--- src/rtl/mult_sequencer.sv ---
// Operand FIFO feeding a cyclic multiplier: pairs are queued, issued one at a
// time with a load pulse, and each product is held on out_p until downstream takes it.
module mult_sequencer #(
    parameter int W     = 4,
    parameter int DEPTH = 2
) (
    input  logic             clk,
    input  logic             rst_n,
    input  logic             in_valid,
    output logic             in_ready,
    input  logic [W-1:0]     in_a,
    input  logic [W-1:0]     in_b,
    output logic             mult_load,
    output logic [W-1:0]     mult_a,
    output logic [W-1:0]     mult_b,
    input  logic [2*W-1:0]   mult_p,
    input  logic             mult_valid,
    output logic             out_valid,
    input  logic             out_ready,
    output logic [2*W-1:0]   out_p,
    output logic             busy,
    output logic [7:0]       ops_done
);

    localparam int AW = (DEPTH > 1) ? $clog2(DEPTH) : 1;
    localparam int CW = $clog2(DEPTH + 1);

    typedef enum logic [2:0] {
        IDLE      = 3'd0,
        LOAD      = 3'd1,
        WAIT_LOW  = 3'd2,
        WAIT_HIGH = 3'd3,
        OUT       = 3'd4
    } state_t;

    state_t         state;
    logic [W-1:0]   fifo_a [DEPTH];
    logic [W-1:0]   fifo_b [DEPTH];
    logic [AW-1:0]  wr_ptr;
    logic [AW-1:0]  rd_ptr;
    logic [CW-1:0]  count;
    logic           push;
    logic           pop;

    // Handshakes: a transfer happens on a rising edge where valid && ready are
    // both high; valid never waits on ready, and ready never waits on valid.
    assign in_ready = (count < CW'(DEPTH));
    assign push     = in_valid && in_ready;
    assign pop      = (state == IDLE) && (count != '0);
    assign busy     = (state != IDLE);

    // Storage carries no reset; entries are only read when count says they are live.
    always_ff @(posedge clk) begin
        if (push) begin
            fifo_a[wr_ptr] <= in_a;
            fifo_b[wr_ptr] <= in_b;
        end
    end

    always_ff @(posedge clk or negedge rst_n) begin
        if (!rst_n) begin
            wr_ptr <= '0;
            rd_ptr <= '0;
            count  <= '0;
        end else begin
            if (push) wr_ptr <= wr_ptr + 1'b1;
            if (pop)  rd_ptr <= rd_ptr + 1'b1;
            case ({push, pop})
                2'b10:   count <= count + 1'b1;
                2'b01:   count <= count - 1'b1;
                default: count <= count;
            endcase
        end
    end

    always_ff @(posedge clk or negedge rst_n) begin
        if (!rst_n) begin
            state     <= IDLE;
            mult_load <= 1'b0;
            mult_a    <= '0;
            mult_b    <= '0;
            out_p     <= '0;
            out_valid <= 1'b0;
            ops_done  <= '0;
        end else begin
            case (state)
                IDLE: begin
                    mult_load <= 1'b0;
                    if (pop) begin
                        mult_a    <= fifo_a[rd_ptr];
                        mult_b    <= fifo_b[rd_ptr];
                        mult_load <= 1'b1;
                        state     <= LOAD;
                    end
                end
                LOAD: begin
                    mult_load <= 1'b0;
                    state     <= WAIT_LOW;
                end
                // The multiplier drops mult_valid once it has taken the load.
                WAIT_LOW: begin
                    if (!mult_valid) state <= WAIT_HIGH;
                end
                WAIT_HIGH: begin
                    if (mult_valid) begin
                        out_p     <= mult_p;
                        out_valid <= 1'b1;
                        state     <= OUT;
                    end
                end
                OUT: begin
                    if (out_ready) begin
                        out_valid <= 1'b0;
                        ops_done  <= ops_done + 8'd1;
                        state     <= IDLE;
                    end
                end
                default: begin
                    mult_load <= 1'b0;
                    out_valid <= 1'b0;
                    state     <= IDLE;
                end
            endcase
        end
    end

endmodule
--- config.mk ---
export PLATFORM = ihp-sg13g2
export DESIGN_NAME = mult_sequencer
export DESIGN_NICKNAME = d
export VERILOG_FILES = /design/src/rtl/mult_sequencer.sv
export SDC_FILE = /design/constraint.sdc
export NUM_CORES = 1
export LEC_CHECK = 0
export ABC_AREA = 1
export ABC_CLOCK_PERIOD_IN_PS = 1850
export BUFFER_PORTS_ARGS = -buffer_cell sg13g2_buf_2
export CAP_MARGIN = 20
export CORE_MARGIN = 22
export CORE_UTILIZATION = 50
export DETAILED_ROUTE_END_ITERATION = 10
export GPL_ROUTABILITY_DRIVEN = 0
export PLACE_DENSITY = 0.76
export SYNTH_ARGS = -nofsm -noshare
export SYNTH_HDL_FRONTEND = slang
export SYNTH_SLANG_ARGS = --single-unit
--- constraint.sdc ---
create_clock -name clk -period 1.85 [get_ports clk]
set_input_delay 0.37 -clock clk [delete_from_list [all_inputs] [get_ports clk]]
set_output_delay 0.37 -clock clk [all_outputs]
set_load 0.1 [all_outputs]
==> results by group, run 1 <==
Die
  • Die area: 17400 sq um
  • Row count: 23
  • Die X: 131.9 um
  • CORE AREA: 7595 sq um
  • Tap cells: 0
  • Die height: ~130 um
  • Initial Util: 50.86%
  • IO Pins: 49

Placed design
  • DP HPWL: 4718 um
  • I/O Buffers: 48
  • DP Cell Count: 282

Final layout
  • Most frequent cells in the layout: dfrbpq_1, buf_2, nand2_1, inv_1, o21ai_1
  • Cell Count, Final, Fillers Out: 298
  • Layout filler cell count: just under 400
  • Share of layout cells above drive strength 1: 21.14%
  • Commonest non-fill, non-tap cell in the layout: dfrbpq_1
  • Fin nets: about 310
  • Synth-to-Final Area Change: 19.30%
  • N_diodes: 0

Detailed routing
  • Antenna-violating nets left: 0
  • Via count: 1512
  • Vias per Instance: 5.074
  • Drt wl/cell: slightly below 20 um
  • DR iter-0 viols: 46
  • Pre-Repair DR Iteration Count: 4
  • Total Routed Length: 5928 um
  • # DRC: 0

STA
  • Max Fclk: 815.0 MHz
  • Max-slew headroom: between 90% and 100%
  • Setup violators final: 0
  • Final hold violations: 0
  • Period utilisation layout: 66.33%
  • Fin Clk Skew: between 3 and 4 ps
  • Pins over their fanout limit: 0
  • Setup TNS: 0 ps
  • Slew Limit Fails: 0
  • Tmin final: 1227 ps
  • Tightest Pin Transition: 221.4 ps
  • RSZ-0062 raised after global routing: no

Pwr
  • Pwr/cell area: between 900 and 1000 nW/um^2
  • Design Power: 4.349 mW
  • Sw Ratio: 37.72%
  • P_int: about 2.7 mW
  • Clock power share: 9.7%
  • Peak supply drop: 6.224 mV
  • Pleak: 211.9 nW
  • NetSw: 1.640 mW
  • Combinational share of power: 39.2%
  • Part of the power in registers: 51.1%

Clock network
  • Skew-Pair Late Insertion Delay: 230 ps
  • Worst-case clock buffer depth: 2
  • Setup bufs post-CTS: 0
  • # hold bufs at CTS: 0
  • H-tree depth: 3
  • Count of clock tree sinks: 49
  • Post-CTS sizing: 0
  • Clock root cell: buf_4
  • Clk slew on worst S/H paths: 50 ps
  • CTS Buf Count: 9
  • CTS tree: built

Global route
  • Largest net degree at the start of global routing: 9
  • Antenna violations before repair: 0
  • GRT overflow: 0
  • GRT Util Overall: about 4.8%
  • Vias in the first global route: 1560
  • First-pass GRT wire length: 9295 um

Logic synthesis
  • Avg Cell Area, Syn: approximately 18 sq um
  • Gate Count Post-Synth: 210
  • Yosys warnings: 1
  • Sequential area share after synthesis: 62.14%
  • Syn Std Cell Area: 3863 sq um
  • #FFs+latches synth: 49
  • Unique masters post-synth: 22

Worst setup path
  • Worst Setup End Kind: output port
  • Worst EP arrival: between 800 and 900 ps
  • Worst setup SP type: flop
  • Crit-path max FO: 5
  • Critical Path RT: 1480 ps
  • Setup CP Type: flop to output port

Flow run
  • Max-Cap Viols: 0

Min path
  • Worst min-delay path class: flop to flop

Outcome
  • Outcome: completed
[state kept, by name, summed over array words and instances (netlist names)]
name       cells
fifo_a         8
fifo_b         8
ops_done       8
out_p          8
mult_a         4
mult_b         4
state          3
count          2
mult_load      1
out_valid      1
rd_ptr         1
wr_ptr         1
[critical path, stage by stage (launching register included)]
cell	delay (ps)
dfrbpq_1	230
nor2_2	110
nand2_2	80
buf_2	200
[cell families after synthesis]
group,Yosys count,synth area share (%)
multiplexers,8,3.758
other,1,0.1879
buffers and inverters,25,4.603
AO/OA/AOI/OAI,39,9.253
flip-flops,49,62.14
XOR/XNOR,9,3.382
AND/OR/NAND/NOR,79,16.67
[per-layer routing]
layer | GRT usage [%] | up-vias | wire [um]
Metal5 | 0 | - | 0
Metal2 | 12.43 | 633 | 3255
Metal3 | 7.531 | 6 | 2648
Metal4 | 0 | 0 | 24
Metal1 | - | 873 | -
[synth_stat cells, drive strengths merged]
| master | number | area [sq um] |
|---|---|---|
| xor2 | 1 | 14.52 |
| nand2b | 13 | 123.4 |
| nor2b | 2 | 18.14 |
| nor2 | 18 | 137.9 |
| xnor2 | 8 | 116.1 |
| inv | 20 | 108.9 |
| nand3 | 8 | 72.58 |
| o21ai | 25 | 226.8 |
| nand2 | 37 | 275.8 |
| a21oi | 13 | 117.9 |
| tiehi | 1 | 7.258 |
| dfrbpq | 49 | 2400 |
| nor3 | 1 | 16.33 |
| buf | 5 | 68.95 |
| a21o | 1 | 12.70 |
| mux2 | 8 | 145.2 |
[area by class of cell]
type	count	area [sq um]	share of cell area, %
Timing Repair Buffer	62	537.1	11.65
Multi-Input combinational cell	135	1277	27.72
Sequential cell	49	2400	52.09
Clock inverter	7	38.10	0.8268
Tie cell	16	116.1	2.520
Inverter	20	108.9	2.362
Clock buffer	9	130.6	2.835
[worst paths after layout]
kind,endpoint,cells past startpoint,slack [ps],from
worst min register to register,ops_done[7]$_DFFE_PN0P_,1,280,ops_done[7]$_DFFE_PN0P_
worst max-delay path,busy,3,620,state[2]$_DFFE_PN0P_
max in group asynchronous,mult_a[3]$_DFFE_PN0P_,3,1060,rst_n
worst min-delay path,ops_done[7]$_DFFE_PN0P_,1,280,ops_done[7]$_DFFE_PN0P_
min in group asynchronous,out_p[2]$_DFFE_PN0P_,1,340,rst_n
worst max register to register,count[0]$_DFFE_PN0P_,6,740,state[2]$_DFFE_PN0P_
[power groups by stage]
stage | logic (mW) | clock network [mW] | registers [mW]
after floorplan | 0.687 | 0 | 2.93
after global placement | 1.69 | 0 | 2.24
after detailed placement | 1.71 | 0 | 2.25
final | 1.71 | 0.421 | 2.22
after global routing | 1.82 | 0.470 | 2.26
after CTS | 1.72 | 0.434 | 2.23
[metrics by stage]
stage                     cell area [sq um]  setup WS (ps)  utilization [%]  hold slack (ps)
after floorplan                        3972          639.9                -            261.2
after global placement                 4440          758.3            58.46            273.4
after detailed placement               4440          738.0            58.46            273.1
after CTS                              4609          606.2            60.68            289.1
after global routing                   4609          547.5            60.68            295.1
final                                  4609          622.9            60.68            284.0
Note: power is estimated with default switching activity, not from simulation.
==> run 2: changes to the inputs <==
Settings changed: ABC_CLOCK_PERIOD_IN_PS 1850 to 1100, CORE_UTILIZATION 50 to 49, PLACE_DENSITY 0.76 to 0.78.
Clock period 1.85 ns to 1.1 ns, I/O delays scaled along.
==> run 2 against run 1 <==
Effect of this change: clock-buffer cell count stayed put; clock power is 69% higher; design area is 2.0% higher; clock skew is 0.95 ps lower; combinational power is 76% higher; cell count is 1.0% higher; worst setup slack worse by 540 ps; total power is 72% higher; register-to-register slack worse by 660 ps; first-iteration DRC count is 76% higher; via count is 3.1% higher; sequential power is 69% higher; highest routed layer unchanged.
==> results by group, run 2 (synthesis gave the netlist of run 1 again) <==
Outcome
  • Outcome: completed (unchanged)

Pwr
  • NetSw: 2.843 mW (was 1.640 mW)
  • Sw Ratio: 38.06% (was 37.72%)
  • Combinational share of power: 40.3% (was 39.2%)
  • Clock power share: 9.5% (was 9.7%)
  • Peak supply drop: 16.06 mV (was 6.224 mV)
  • Pwr/cell area: 1589 nW/um^2 (was 943.7 nW/um^2)
  • Part of the power in registers: 50.2% (was 51.1%)
  • P_int: 4.627 mW (was 2.709 mW)
  • Pleak: 210.0 nW (was 211.9 nW)
  • Design Power: 7.470 mW (was 4.349 mW)

Worst setup path
  • Delay-heaviest family, CP: simple AND/OR/NAND/NOR gates (was flip-flops)
  • RR Endpoint: mult_a[0]$_DFFE_PN0P_ (was count[0]$_DFFE_PN0P_)
  • Crit path depth: 6 (was 3)
  • Worst EP arrival: 1120 ps (was 860 ps)
  • Worst Path Buf+Inv: 1 (unchanged)
  • R2R setup slack: 80 ps (was 740 ps)
  • Crit-path slowest cell: dfrbpq_2 (was dfrbpq_1)
  • Cell repeated most along the worst path: nor2_2
  • Worst Setup End Kind: flop (was output port)
  • Cell Chain, Critical Path: nor2_2 > nand2_2 > nor2_2 > buf_1 > nor2_1 > a21oi_2 (was nor2_2 > nand2_2 > buf_2)
  • Crit-path max FO: 7 (was 5)
  • Worst setup SP type: flop (unchanged)
  • CP peak stage delay: 210 ps (was 230 ps)
  • R2R cell count: 6 (unchanged)
  • Critical Path RT: 1210 ps (was 1480 ps)
  • Worst reg2reg path startpoint: state[0]$_DFFE_PN0P_ (was state[2]$_DFFE_PN0P_)
  • Setup CP Type: flop to flop (was flop to output port)

Placed design
  • DP Area: 4520 sq um (was 4440 sq um)
  • DP HPWL: 4811 um (was 4718 um)
  • I/O Buffers: 48 (unchanged)

Detailed routing
  • Pre-Repair DR Iteration Count: 4 (unchanged)
  • Via count: 1559 (was 1512)
  • # DRC: 0 (unchanged)
  • Antenna-violating nets left: 0 (unchanged)
  • Total Routed Length: 6139 um (was 5928 um)
  • DR iter-0 viols: 81 (was 46)
  • DR WL Metal3: 2708 um (was 2648 um)
  • Drt wl/cell: 20.40 um (was 19.89 um)
  • Highest Signal Layer: Metal4 (unchanged)
  • Vias per Instance: 5.179 (was 5.074)
  • Metal4 wire length: 54 um (was 24 um)
  • Routed Metal2 length: 3376 um (was 3255 um)

Global route
  • GRT Util Overall: 4.849% (was 4.840%)
  • Largest net degree at the start of global routing: 9 (unchanged)
  • GRT overflow: 0 (unchanged)
  • Vias in the first global route: 1643 (was 1560)
  • First-pass GRT wire length: 9504 um (was 9295 um)
  • Antenna violations before repair: 0 (unchanged)

STA
  • RSZ-0062 raised after global routing: no (unchanged)
  • Worst hold margin: 161.8 ps (was 284.0 ps)
  • Setup TNS: 0 ps (unchanged)
  • Max Fclk: about 980 MHz
  • Tmin final: approximately 1000 ps
  • Tightest Pin Transition: 225.8 ps (was 221.4 ps)
  • Max-slew headroom: 90.99% (was 91.17%)
  • Slew Limit Fails: 0 (unchanged)
  • Fin Clk Skew: 2.897 ps (was 3.851 ps)
  • Setup violators final: 0 (unchanged)
  • Period utilisation layout: between 90 and 100%
  • Final hold violations: 0 (unchanged)
  • Pins over their fanout limit: 0 (unchanged)

Final layout
  • Share of layout cells above drive strength 1: 26.58% (was 21.14%)
  • Synth-to-Final Area Change: 21.70% (was 19.30%)
  • N_diodes: 0 (unchanged)
  • Register area: 2411 sq um (was 2400 sq um)
  • Final instance area: 4701 sq um (was 4609 sq um)
  • Multi-input gate area: 1321 sq um (was 1277 sq um)
  • Layout filler cell count: 408 (was 391)
  • Final Util: 61.22% (was 60.68%)
  • Fin nets: 317 (was 314)
  • Most frequent cells in the layout: buf_2, dfrbpq_1, nand2_1, inv_1, o21ai_1 (was dfrbpq_1, buf_2, nand2_1, inv_1, o21ai_1)
  • Commonest non-fill, non-tap cell in the layout: buf_2 (was dfrbpq_1)

Min path
  • Worst min-delay path class: input pin to flop (was flop to flop)
  • Worst hold start: out_ready (was ops_done[7]$_DFFE_PN0P_)
  • WHS Path Cells: 2 (was 1)
  • Hold EP: state[2]$_DFFE_PN0P_ (was ops_done[7]$_DFFE_PN0P_)

Clock network
  • Post-CTS sizing: 0 (unchanged)
  • # hold bufs at CTS: 0 (unchanged)
  • Clock root cell: buf_4 (unchanged)
  • Worst-case clock buffer depth: 2 (unchanged)
  • CTS Buf Count: 9 (unchanged)
  • H-tree depth: 3 (unchanged)
  • Count of clock tree sinks: 49 (unchanged)
  • Skew-Pair Late Insertion Delay: 230 ps (about the same)
  • Clk slew on worst S/H paths: 50 ps (about the same)
  • Setup bufs post-CTS: 0 (unchanged)
  • CTS tree: built (unchanged)

Die
  • Die area: 17630 sq um (was 17400 sq um)
  • Die height: 132.8 um (was 131.9 um)
  • IO Pins: 49 (unchanged)
  • Die X: 132.8 um (was 131.9 um)
  • Row count: 23 (unchanged)
  • CORE AREA: 7679 sq um (was 7595 sq um)
  • Tap cells: 0 (unchanged)
  • Initial Util: 50.31% (was 50.86%)

Flow run
  • Max-Cap Viols: 0 (unchanged)
[run 2: cell types whose count changed in the layout (fill, tap and decap cells not counted), sizes merged]
cell / change
buf: +3
[run 2: power groups by stage]
stage	Clock, mW	Sequential, mW	Combinational, mW
5_1_grt	0.793	3.81	3.20
3_3_place_gp	0	3.77	2.97
6_report	0.710	3.75	3.01
2_1_floorplan	0	4.95	1.25
3_5_place_dp	0	3.78	3.01
4_1_cts	0.735	3.76	3.03
[run 2: stage by stage]
stage	std cells	worst slack [ps]
3_3_place_gp	285	123.0
2_1_floorplan	225	-90.56
4_1_cts	301	26.83
5_1_grt	301	2.223
6_report	301	82.95
3_5_place_dp	285	83.37
[run 2: how the worst max path moves through the flow]
| stage | startpoint | end |
|---|---|---|
| 2_1_floorplan | state[0]$_DFFE_PN0P_ | count[0]$_DFFE_PN0P_ |
| 3_3_place_gp | state[0]$_DFFE_PN0P_ | mult_a[3]$_DFFE_PN0P_ |
| 3_5_place_dp | state[0]$_DFFE_PN0P_ | mult_b[2]$_DFFE_PN0P_ |
| 4_1_cts | state[0]$_DFFE_PN0P_ | busy |
| 5_1_grt | state[0]$_DFFE_PN0P_ | mult_a[0]$_DFFE_PN0P_ |
| 6_report | state[0]$_DFFE_PN0P_ | mult_a[0]$_DFFE_PN0P_ |
[run 2: final cells by class]
class,instances,share of cell area [%]
clock buffers,9,2.779
clock inverters,7,0.8105
inverters,20,2.354
multi-input cells,135,28.10
flip-flops and latches,49,51.29
tie cells,16,2.470
repair buffers,65,12.20
[run 2: metal layers]
metal   GRT usage (%)  vias up
Metal3          7.621       13
Metal5              0        -
Metal1              -      878
Metal2          12.34      668
Metal4              0        0
==> run 3: changes to the inputs <==
Settings changed: CORE_MARGIN 22 to default, CORE_UTILIZATION 49 to 30, CTS_BUF_LIST from default to sg13g2_buf_4 sg13g2_buf_8, PLACE_DENSITY 0.78 to 0.51.
==> run 3 against run 2 <==
Effect of this change: combinational power is essentially flat; sequential power is essentially flat; largest cell class unchanged; design area is essentially flat; via count shrank 0.45%; critical path depth is the same; worst setup slack gained 11 ps; sequential share of layout area is essentially flat; die area grew 25%; register-to-register slack is essentially flat; critical endpoint is now mult_a[2]$_DFFE_PN0P_; total power shrank 0.14%; maximum frequency grew 1.1%.
==> results by group, run 3 (synthesis gave the netlist of run 1 again) <==
Worst setup path
  • Worst Setup End Kind: flop (unchanged)
  • Crit-path max FO: 8 (was 7)
  • Setup CP Type: flop to flop (unchanged)
  • Worst setup SP type: flop (unchanged)
  • Cell Chain, Critical Path: nor2_2 > nand2_2 > nor2_2 > buf_2 > nor2_1 > a21oi_2 (was nor2_2 > nand2_2 > nor2_2 > buf_1 > nor2_1 > a21oi_2)
  • Critical Path RT: 1210 ps (about the same)
  • Crit-path slowest cell: dfrbpq_2 (unchanged)
  • Worst EP arrival: 1120 ps (about the same)
  • CP peak stage delay: 210 ps (about the same)
  • Cell repeated most along the worst path: nor2_2 (unchanged)

STA
  • RSZ-0062 raised after global routing: no (unchanged)
  • Tightest Pin Transition: 222.4 ps (was 225.8 ps)
  • Pins over their fanout limit: 0 (unchanged)
  • Max-slew headroom: 91.13% (was 90.99%)
  • Max Fclk: 994.4 MHz (was 983.2 MHz)
  • Tmin final: 1006 ps (was 1017 ps)
  • Slew Limit Fails: 0 (unchanged)
  • Setup violators final: 0 (unchanged)
  • Period utilisation layout: 91.42% (was 92.46%)
  • Worst hold margin: 155.6 ps (was 161.8 ps)
  • Setup TNS: 0 ps (unchanged)
  • Fin Clk Skew: 2.688 ps (was 2.897 ps)
  • Worst setup margin: 94.40 ps (was 82.95 ps)
  • Final hold violations: 0 (unchanged)

Global route
  • Metal2 Use GR: 9.494% (was 12.34%)
  • GR Layer Usage Metal3: 6.948% (was 7.621%)
  • Vias in the first global route: 1700 (was 1643)
  • GRT Max-Usage Layer: Metal2 (unchanged)
  • Largest net degree at the start of global routing: 9 (unchanged)
  • First-pass GRT wire length: 9871 um (was 9504 um)
  • GRT Util Overall: 4.045% (was 4.849%)
  • Antenna violations before repair: 0 (unchanged)
  • GRT overflow: 0 (unchanged)
  • Metal4 usage in global routing: 0% (unchanged)

Detailed routing
  • # DRC: 0 (unchanged)
  • DR iter-0 viols: 55 (was 81)
  • Pre-Repair DR Iteration Count: 4 (unchanged)
  • Vias per Instance: 5.156 (was 5.179)
  • Drt wl/cell: 20.66 um (was 20.40 um)
  • Via count: 1552 (was 1559)
  • Antenna-violating nets left: 0 (unchanged)
  • Total Routed Length: 6220 um (was 6139 um)

Die
  • CORE AREA: 12370 sq um (was 7679 sq um)
  • Die height: 148.5 um (was 132.8 um)
  • Tap cells: 0 (unchanged)
  • Die area: 22040 sq um (was 17630 sq um)
  • Die X: 148.5 um (was 132.8 um)
  • Row count: 29 (was 23)
  • IO Pins: 49 (unchanged)
  • Initial Util: 31.24% (was 50.31%)

Clock network
  • Clock root cell: buf_4 (unchanged)
  • Clk slew on worst S/H paths: 50 ps (about the same)
  • CTS tree: built (unchanged)
  • CTS Buf Count: 9 (unchanged)
  • Skew-Pair Late Insertion Delay: 230 ps (about the same)
  • Worst-case clock buffer depth: 2 (unchanged)
  • Count of clock tree sinks: 49 (unchanged)
  • H-tree depth: 3 (unchanged)
  • Setup bufs post-CTS: 0 (unchanged)

Pwr
  • Pleak: 495.7 nW (was 210.0 nW)
  • Peak supply drop: 14.79 mV (was 16.06 mV)
  • Design Power: 7.460 mW (was 7.470 mW)
  • Pwr/cell area: 1587 nW/um^2 (was 1589 nW/um^2)

Final layout
  • Most frequent cells in the layout: buf_2, dfrbpq_1, nand2_1, inv_1, o21ai_1 (unchanged)
  • Synth-to-Final Area Change: 21.65% (was 21.70%)
  • Share of layout cells above drive strength 1: 27.24% (was 26.58%)
  • Final Util: 38.00% (was 61.22%)
  • Commonest non-fill, non-tap cell in the layout: buf_2 (unchanged)
  • Fin nets: 317 (unchanged)
  • N_diodes: 0 (unchanged)
  • Layout filler cell count: 809 (was 408)

Placed design
  • DP HPWL: 4882 um (was 4811 um)
  • I/O Buffers: 48 (unchanged)
  • Place WS: 99.33 ps (was 83.37 ps)

Outcome
  • Outcome: completed (unchanged)

Flow run
  • Max-Cap Viols: 0 (unchanged)

Min path
  • Worst min-delay path class: input pin to flop (unchanged)
[run 3: cell count changes in the layout (fill, tap and decap cells not counted)]
cell / before / now
buf_1: 15 / 13
buf_2: 48 / 51
buf_4: 11 / 10
[run 3: area by class of cell]
type | count | area (sq um) | area share, %
Tie cell | 16 | 116.1 | 2.471
Inverter | 20 | 110.7 | 2.355
Multi-Input combinational cell | 135 | 1321 | 28.11
Clock buffer | 9 | 130.6 | 2.780
Sequential cell | 49 | 2411 | 51.31
Timing Repair Buffer | 65 | 571.5 | 12.16
Clock inverter | 7 | 38.10 | 0.8108
[run 3: repair_timing]
item,CTS,global route
gates resized for setup,0,1
endpoints found under the setup margin,0,2
hold buffers,0,0
[run 3: layer usage]
| layer | share of wire, % | routed length (um) | vias to the layer above |
|---|---|---|---|
| Metal1 | - | - | 878 |
| Metal2 | 52 | 3207 | 669 |
| Metal3 | 48 | 2979 | 5 |
| Metal4 | 0.53 | 33 | 0 |
| Metal5 | 0 | 0 | - |
[run 3: final timing paths]
check	from	endpoint	slack (ps)	cells after the start
max	state[0]$_DFFE_PN0P_	mult_a[2]$_DFFE_PN0P_	90	6
min	out_ready	state[2]$_DFFE_PN0P_	160	2
max reg2reg	state[0]$_DFFE_PN0P_	mult_a[2]$_DFFE_PN0P_	90	6
min reg2reg	ops_done[7]$_DFFE_PN0P_	ops_done[7]$_DFFE_PN0P_	290	1
max in group asynchronous	rst_n	mult_load$_DFFE_PN0N_	630	2
min in group asynchronous	rst_n	count[0]$_DFFE_PN0P_	230	1
[run 3: report_power, final]
part	internal, mW	total [mW]	switching (mW)
Clock	0.321	0.720	0.399
Sequential	3.48	3.74	0.261
Combinational	0.822	3.00	2.17
[run 3: metrics by stage]
step / instance area [sq um] / std cells
global route: 4699 / 301
floorplan: 4028 / 225
detailed placement: 4525 / 285
finish: 4699 / 301
CTS: 4694 / 301
global placement: 4525 / 285
[run 3: critical path, delay by kind of cell, from the launching register on]
family | cells | cell delay (ps)
compound gates | 1 | 50
flops | 1 | 210
buf+inv | 1 | 190
simple gates | 4 | 440
